<file path="src/rtl/store_buffer_pkg.sv">
// store_buffer_pkg: shared FSM state, FIFO entry type and defaults for data_store_buffer.
package store_buffer_pkg;
  localparam int DEFAULT_DEPTH = 4;
  localparam int MAX_ADDR_W = 64;
  typedef enum logic [1:0] {IDLE, WRITE, READ} sb_state_t;
  typedef struct packed {
    logic [MAX_ADDR_W-1:0] addr;
    logic [31:0] data;
  } sb_entry_t;
endpackage

</file>
<file path="src/rtl/store_fifo.sv">
// store_fifo: circular buffer of pending stores; entries and read pointer are exposed for forwarding.
module store_fifo
  import store_buffer_pkg::*;
#(
  parameter int DEPTH = DEFAULT_DEPTH,
  localparam int PW = $clog2(DEPTH)
) (
  input  logic clk_i,
  input  logic rst_i,
  input  logic push,
  input  logic pop,
  input  sb_entry_t din,
  output sb_entry_t head,
  output logic full,
  output logic empty,
  output logic [PW:0] count,
  output logic [PW-1:0] rptr,
  output sb_entry_t entries [DEPTH]
);
  logic [PW-1:0] wptr;
  logic do_push, do_pop;
  assign full = count == (PW+1)'(DEPTH);
  assign empty = count == '0;
  assign do_push = push && !full;
  assign do_pop = pop && !empty;
  assign head = entries[rptr];
  always_ff @(posedge clk_i or posedge rst_i) begin
    if (rst_i) begin
      rptr <= '0;
      wptr <= '0;
      count <= '0;
    end else begin
      if (do_push) wptr <= wptr + 1'b1;
      if (do_pop) rptr <= rptr + 1'b1;
      count <= count + (PW+1)'(do_push) - (PW+1)'(do_pop);
    end
  end
  // Payload needs no reset: only slots inside [rptr, rptr+count) are ever read.
  always_ff @(posedge clk_i) begin
    if (do_push) entries[wptr] <= din;
  end
endmodule

</file>
<file path="src/rtl/data_store_buffer.sv">
// data_store_buffer: in-order store buffer between core and memory with a blocking load path.
// Define STORE_FWD_EN to let loads hit buffered stores and return the youngest match without a memory read.
module data_store_buffer
  import store_buffer_pkg::*;
#(
  parameter int DEPTH = DEFAULT_DEPTH,
  parameter int ADDR_W = 32,
  localparam int PW = $clog2(DEPTH)
) (
  input  logic clk_i,
  input  logic rst_i,
  input  logic [ADDR_W-1:0] data_addr_i,
  input  logic [31:0] write_data_i,
  input  logic mem_write_i,
  input  logic mem_read_i,
  output logic [31:0] read_data_o,
  output logic stall_o,
  output logic mem_req_o,
  output logic mem_we_o,
  output logic [ADDR_W-1:0] mem_addr_o,
  output logic [31:0] mem_wdata_o,
  input  logic mem_ack_i,
  input  logic [31:0] mem_rdata_i
);
  sb_state_t state, state_n;
  sb_entry_t din, head;
  sb_entry_t entries [DEPTH];
  logic full, empty, push, pop, load, rd_ack, fwd_hit;
  logic [PW:0] count;
  logic [PW-1:0] rptr;
  logic [31:0] fwd_data;
  logic [ADDR_W-1:0] word_addr;
  assign word_addr = {data_addr_i[ADDR_W-1:2], 2'b00};
  assign din = {MAX_ADDR_W'(word_addr), write_data_i};
  assign push = mem_write_i && !full;
  assign pop = state == WRITE && mem_ack_i;
  assign load = mem_read_i && !mem_write_i;
  assign rd_ack = state == READ && mem_ack_i;

  store_fifo #(.DEPTH(DEPTH)) u_fifo (
    .clk_i(clk_i),
    .rst_i(rst_i),
    .push(push),
    .pop(pop),
    .din(din),
    .head(head),
    .full(full),
    .empty(empty),
    .count(count),
    .rptr(rptr),
    .entries(entries)
  );

`ifdef STORE_FWD_EN
  // Walk oldest to youngest so the last match wins.
  always_comb begin
    fwd_hit = 1'b0;
    fwd_data = '0;
    for (int i = 0; i < DEPTH; i++) begin
      if (load && (PW+1)'(i) < count &&
          entries[rptr + PW'(i)].addr[ADDR_W-1:2] == data_addr_i[ADDR_W-1:2]) begin
        fwd_hit = 1'b1;
        fwd_data = entries[rptr + PW'(i)].data;
      end
    end
  end
`else
  assign fwd_hit = 1'b0;
  assign fwd_data = '0;
`endif

  always_ff @(posedge clk_i or posedge rst_i) begin
    if (rst_i) state <= IDLE;
    else state <= state_n;
  end

  // Leaving IDLE on a push keeps first-store latency at one cycle.
  always_comb begin
    state_n = state == IDLE ? ((!empty || push) ? WRITE : (load && !fwd_hit) ? READ : IDLE)
            : state == WRITE ? ((pop && count == (PW+1)'(1) && !push) ? IDLE : WRITE)
            : rd_ack ? IDLE : READ;
    stall_o = mem_write_i ? full : load && !fwd_hit && !rd_ack;
    mem_req_o = state != IDLE;
    mem_we_o = state == WRITE;
    mem_addr_o = state == WRITE ? head.addr[ADDR_W-1:0] : state == READ ? word_addr : '0;
    mem_wdata_o = state == WRITE ? head.data : '0;
    read_data_o = fwd_hit ? fwd_data : rd_ack ? mem_rdata_i : '0;
  end
endmodule

</file>
<file path="config.mk">
export PLATFORM = ihp-sg13g2
export DESIGN_NAME = data_store_buffer
export DESIGN_NICKNAME = d
export VERILOG_FILES = /design/src/rtl/store_buffer_pkg.sv /design/src/rtl/store_fifo.sv /design/src/rtl/data_store_buffer.sv
export SDC_FILE = /design/constraint.sdc
export NUM_CORES = 1
export LEC_CHECK = 0
export ABC_AREA = 1
export BUFFER_PORTS_ARGS = -buffer_cell sg13g2_buf_2
export CAP_MARGIN = 20
export CORE_ASPECT_RATIO = 1.75
export CORE_MARGIN = 35
export CORE_UTILIZATION = 41
export DETAILED_ROUTE_END_ITERATION = 6
export GPL_ROUTABILITY_DRIVEN = 0
export GPL_TIMING_DRIVEN = 0
export SETUP_SLACK_MARGIN = 0.4
export SLEW_MARGIN = 40
export SYNTH_ARGS = -nofsm -noshare
export SYNTH_HDL_FRONTEND = slang
export SYNTH_HIERARCHICAL = 1
export SYNTH_SLANG_ARGS = --single-unit
</file>
<file path="constraint.sdc">
create_clock -name clk_i -period 1.9 [get_ports clk_i]
set_input_delay 0.095 -clock clk_i [delete_from_list [all_inputs] [get_ports clk_i]]
set_output_delay 0.095 -clock clk_i [all_outputs]
set_load 0.005 [all_outputs]
</file>
# ---- Word-level counts from Yosys, hierarchy flattened
# Cells that the tools add are included.
dict set report op_classes {
  add_sub_neg 4
  magnitude_cmp 3
  eq_ne 4
  muxes 17
  bitwise_logic 2
  n_reduce_logical 19
}
# operator count
set op_table {}
lappend op_table {{384-bit bitwise mux} 1}
lappend op_table {{96-bit binary-select mux with 2-bit select} 1}
lappend op_table {{96-bit demux with 2-bit select} 1}
lappend op_table {{32-bit 2-to-1 mux} 4}
lappend op_table {{64-bit 2-to-1 mux} 2}
lappend op_table {{96-bit 2-to-1 mux} 1}
lappend op_table {{1-bit logical AND} 10}
lappend op_table {{2-bit 2-to-1 mux} 5}
lappend op_table {{3-bit >= comparator, second input constant} 2}
lappend op_table {{2-bit NOT with 3-bit output} 2}
lappend op_table {{1-bit zero test} 5}
lappend op_table {{2-bit by 1-bit adder with 2-bit output, second input constant} 2}
lappend op_table {{3-bit by 1-bit adder with 3-bit output} 1}
lappend op_table {{3-bit by 1-bit == test with 1-bit output, second input constant} 1}
lappend op_table {{3-bit == test, second input constant} 1}
lappend op_table {{3-bit zero test} 1}
lappend op_table {{3-bit by 1-bit less-than comparator with 1-bit output, second input constant} 1}
lappend op_table {{3-bit by 1-bit subtractor with 3-bit output} 1}
lappend op_table {{2-bit by 1-bit == test with 1-bit output, second input constant} 1}
lappend op_table {{2-bit == test, second input constant} 1}
lappend op_table {{2-bit zero test} 1}
lappend op_table {{1-bit 2-to-1 mux} 2}
lappend op_table {{2-bit nonzero test} 1}
lappend op_table {{1-bit logical OR} 1}
dict set report word_totals {
  reg_bits 393
  output_inout_bits 99
  word_cells 61
}

# ---- Logic depth before layout (Yosys ltp)
dict set report logic_depth {
  depth_word 8
  ltp_mapped 13
  ltp_nobuf 13
}

# ---- Cells and area by module
# The synthesis kept the hierarchy.
# mod instances cells_each area_each_um2 seq_area_each_um2
set modules_own_cells {}
lappend modules_own_cells {store_fifo 1 1928 32176.6 19154.6}
lappend modules_own_cells {data_store_buffer 1 199 1660.2 98.0}

# ---- Worst setup path after synthesis
# OpenSTA, ideal clock, no wires.
dict set report synth_path {
  path_type {register to register}
  start {register state[1]}
  end {register u_fifo.count[2]}
  setup_time_ps 118
  t_arrival_ps 1094
  t_required_ps 1782
  path_slack_ps 688
  stages_incl_launch_ff 13
  path_buffers 2
  synth_period_minus_slack_ps 1212
  cell_sequence {dfrbpq_1 inv_1 nand2_1 buf_2 buf_2 nor2b_1 nand2_2 xnor2_1 nor2_1 nand2_1 nand2_1 nand2_1 nand2_1}
}
dict set report synth_between {
  elab_chain_len 4
}
# element line_no
set synth_rtl {}
lappend synth_rtl {{start, declared} data_store_buffer.sv:25} ;# sb_state_t state, state_n;
lappend synth_rtl {{start signal, assigned} data_store_buffer.sv:74} ;# else state <= state_n;
lappend synth_rtl {{2-bit by 1-bit == test with 1-bit output} data_store_buffer.sv:36} ;# assign pop = state == WRITE && mem_ack_i;
lappend synth_rtl {{1-bit logical AND} data_store_buffer.sv:36}
lappend synth_rtl {{net pop} data_store_buffer.sv:28} ;# logic full, empty, push, pop, load, rd_ack, fwd_hit;
lappend synth_rtl {{1-bit logical AND} store_fifo.sv:25} ;# assign do_pop = pop && !empty;
lappend synth_rtl {{3-bit by 1-bit subtractor with 3-bit output} store_fifo.sv:35} ;# count <= count + (PW+1)'(do_push) - (PW+1)'(do_pop);
lappend synth_rtl {{end signal, assigned} store_fifo.sv:35}
lappend synth_rtl {{end, declared} store_fifo.sv:16} ;# output logic [PW:0] count,
# The timed path passes the listed nets, and every way through them passes these cells.
# A chain may end at the register's enable or synchronous reset.

# ---- Worst setup path in the final report
dict set report layout_path {
  start {register u_fifo.count[0]}
  end {register, netlist name u_fifo/entries[232]}
}
dict set report layout_between {
  elab_chain_len 4
}
# element line_no
set layout_rtl {}
lappend layout_rtl {{3-bit == test} store_fifo.sv:22} ;# assign full = count == (PW+1)'(DEPTH);
lappend layout_rtl {{net full} data_store_buffer.sv:28}
lappend layout_rtl {{1-bit zero test} data_store_buffer.sv:35} ;# assign push = mem_write_i && !full;
lappend layout_rtl {{1-bit logical AND} data_store_buffer.sv:35}
lappend layout_rtl {{net push} data_store_buffer.sv:28}
lappend layout_rtl {{1-bit logical AND} store_fifo.sv:24} ;# assign do_push = push && !full;
# The timed path passes the listed nets, and every way through them passes these cells.

==> impl_metrics.env <==
export IMPL_status="finished clean"
export IMPL_worstPathArrival_ns=1.54
export IMPL_ios=200
export IMPL_nets=2224
export IMPL_routedWlPerCell_um=29.7
export IMPL_fanout_violations=0
export IMPL_firstDrtPassIters=4
export IMPL_slew_headroom_pct=89.0
export IMPL_crit_fanout=8
export IMPL_viasPerCell=5.72
export IMPL_power_density_nw_per_um2=856
export IMPL_synth_cells=1519
export IMPL_cts_buffers=43
export IMPL_p_int_w=0.0191
export IMPL_final_hold_viol_count=0
export IMPL_die_area_um2=97300
export IMPL_period_needed_ns=1.41
export IMPL_ir_drop_uv=79600
export IMPL_drtIter0Drc=694
export IMPL_antenna_cells=0
export IMPL_well_tap_count=0
export IMPL_finalCritPeriodShare_pct=74.4
export IMPL_rsz0062_at_grt="yes"
export IMPL_tritoncts="built"
export IMPL_p_sw_w=0.00775
export IMPL_port_buffers=197
export IMPL_max_clock_path_buffers=3
export IMPL_finalSetupViolCount=0
export IMPL_fin_setup_tns_ns=0
export IMPL_clk_pin_slew_ns=0.02
export IMPL_fp_dieH_um=387
export IMPL_grt_usage_pct=8.41
export IMPL_seqPwrFrac_pct=44.4
export IMPL_cp_startpoint="u_fifo/count[0]"
export IMPL_skew_ns=0.00650
export IMPL_cts_max_level=3
export IMPL_dpl_hpwl_um=50600
export IMPL_r2r_setup_slack_ns=0.49
export IMPL_cts_sinks=265
export IMPL_required_ns=2.03
export IMPL_p_comb_share_pct=34.6
export IMPL_antenna_found_initial=0
export IMPL_core_area_um2=56800
export IMPL_path_delay_family="simple AND/OR/NAND/NOR gates"
export IMPL_start_kind="register"
export IMPL_tightest_slew_ns=0.276
export IMPL_grt_pass1_vias=12100
export IMPL_vias=12200
export IMPL_grt_max_degree=11
export IMPL_ant_nets=0
export IMPL_cp_cell_sequence="nor3_2, inv_1, nand2_2, inv_2, nand2_2, nor2_2, nand2_2, buf_4, buf_4, buf_2, o21ai_1"
export IMPL_power_leakage_nw=1790
export IMPL_drc_errors=0
export IMPL_path_buf_inv=5
export IMPL_clk_latency_ns=0.26
export IMPL_start_util_pct=41.5
export IMPL_cp_slowest_cell="dfrbpq_1"
export IMPL_grt_overflow=0
export IMPL_max_freq_ghz=0.708
export IMPL_crit_top_cell="nand2_2"
export IMPL_syn_area_um2=23600
export IMPL_area_growth_pct=33.0
export IMPL_avgSynthCellArea_um2=15.5
export IMPL_grt_pass1_wl_um=91500
export IMPL_whs_ns=0.0580
export IMPL_drv_cap=0
export IMPL_hp_class="input pin to asynchronous set/reset pin"
export IMPL_num_rows=83
export IMPL_wl_um=63300
export IMPL_reg2reg_from="u_fifo/count[0]"
export IMPL_drive_gt1_share_pct=22.5
export IMPL_die_w_um=251
export IMPL_slew_viol_final=0
export IMPL_yosysWarnings=4
export IMPL_cts_root_buf="buf_16"
export IMPL_p_clk_share_pct=20.9
export IMPL_swShare_pct=28.9
export IMPL_path_class="register to register"
export IMPL_max_stage_delay_ns=0.24
export IMPL_endpoint_kind="register"
## cell usage in the layout (no fill, tap or decap), drive strengths merged
cell	instances
nand3	7
dfrbpq	265
nand2	434
a22oi	64
o21ai	287
nor2b	69
buf	483
tielo	2
nor3	2
inv	114
dlygate4sd3	1
xnor2	6
nor2	9
tiehi	256
xor2	2
a21oi	128
## power by group through the flow
stage	clock, W	sequential (W)	combinational (W)
5_1_grt	0.00585	0.0121	0.0103
4_1_cts	0.00564	0.0119	0.00871
6_report	0.00562	0.0119	0.00929
2_1_floorplan	0	0.0117	0.00478
3_5_place_dp	0	0.0119	0.00818
3_3_place_gp	0	0.0119	0.00762
## path summary, 6_finish.rpt
path                                  endpoint  cells past startpoint
setup / recovery           u_fifo/entries[232]                     11
hold / removal                        state[0]                      2
setup reg to reg           u_fifo/entries[232]                     11
hold reg to reg            u_fifo/entries[146]                      2
max in group asynchronous       u_fifo/wptr[0]                      2
min in group clk_i           u_fifo/entries[8]                      3
## per-stage QoR
stage | cell area [µm²] | cells | worst slack, ns | power, W | utilization [%]
after floorplan | 25400 | 1775 | 0.688 | 0.0165 | -
after global placement | 27200 | 1972 | 0.367 | 0.0195 | 47.9
after detailed placement | 27900 | 2064 | 0.251 | 0.0201 | 49.1
after CTS | 30600 | 2116 | 0.389 | 0.0263 | 53.9
after global routing | 31400 | 2129 | 0.359 | 0.0282 | 55.2
final | 31400 | 2129 | 0.487 | 0.0268 | 55.2
## final cells by class
class	instances	area, µm²
multi-input cells	1008	8580
clock buffers	50	2270
fillers	3231	25400
clock inverters	1	5.44
plain buffers	131	1700
repair buffers	303	3300
tie cells	258	1870
flip-flops and latches	265	13000
inverters	113	631
## worst register-to-register path, stage delays in order, from the launching register on
cell and delay (ns):
dfrbpq_1 0.24, nor3_2 0.08, inv_1 0.04, nand2_2 0.06
inv_2 0.06, nand2_2 0.10, nor2_2 0.13, nand2_2 0.09
buf_4 0.12, buf_4 0.10, buf_2 0.14, o21ai_1 0.12
## sequential cells by signal (all words and copies together), names as in the netlist
| register | count |
|---|---|
| u_fifo/entries | 256 |
| u_fifo/count | 3 |
| state | 2 |
| u_fifo/rptr | 2 |
| u_fifo/wptr | 2 |
## layer usage
| layer | up-vias | share of wire, % | GRT usage, % | routed length (µm) |
|---|---|---|---|---|
| Metal1 | 6152 | - | - | - |
| Metal2 | 5678 | 57 | 22.9 | 36100 |
| Metal3 | 352 | 38 | 11.7 | 24300 |
| Metal4 | 2 | 4.4 | 0.172 | 2810 |
| Metal5 | - | 0.028 | 0 | 18 |
## timing repair
action                     in CTS  in global routing
gates resized for setup       131                120
hold endpoints to repair        1                  0
setup endpoints to repair     235                316
setup buffers                   0                 12
pin swaps                       2                 19
hold buffers                    1                  0
Power figures use the tool's default switching activity.
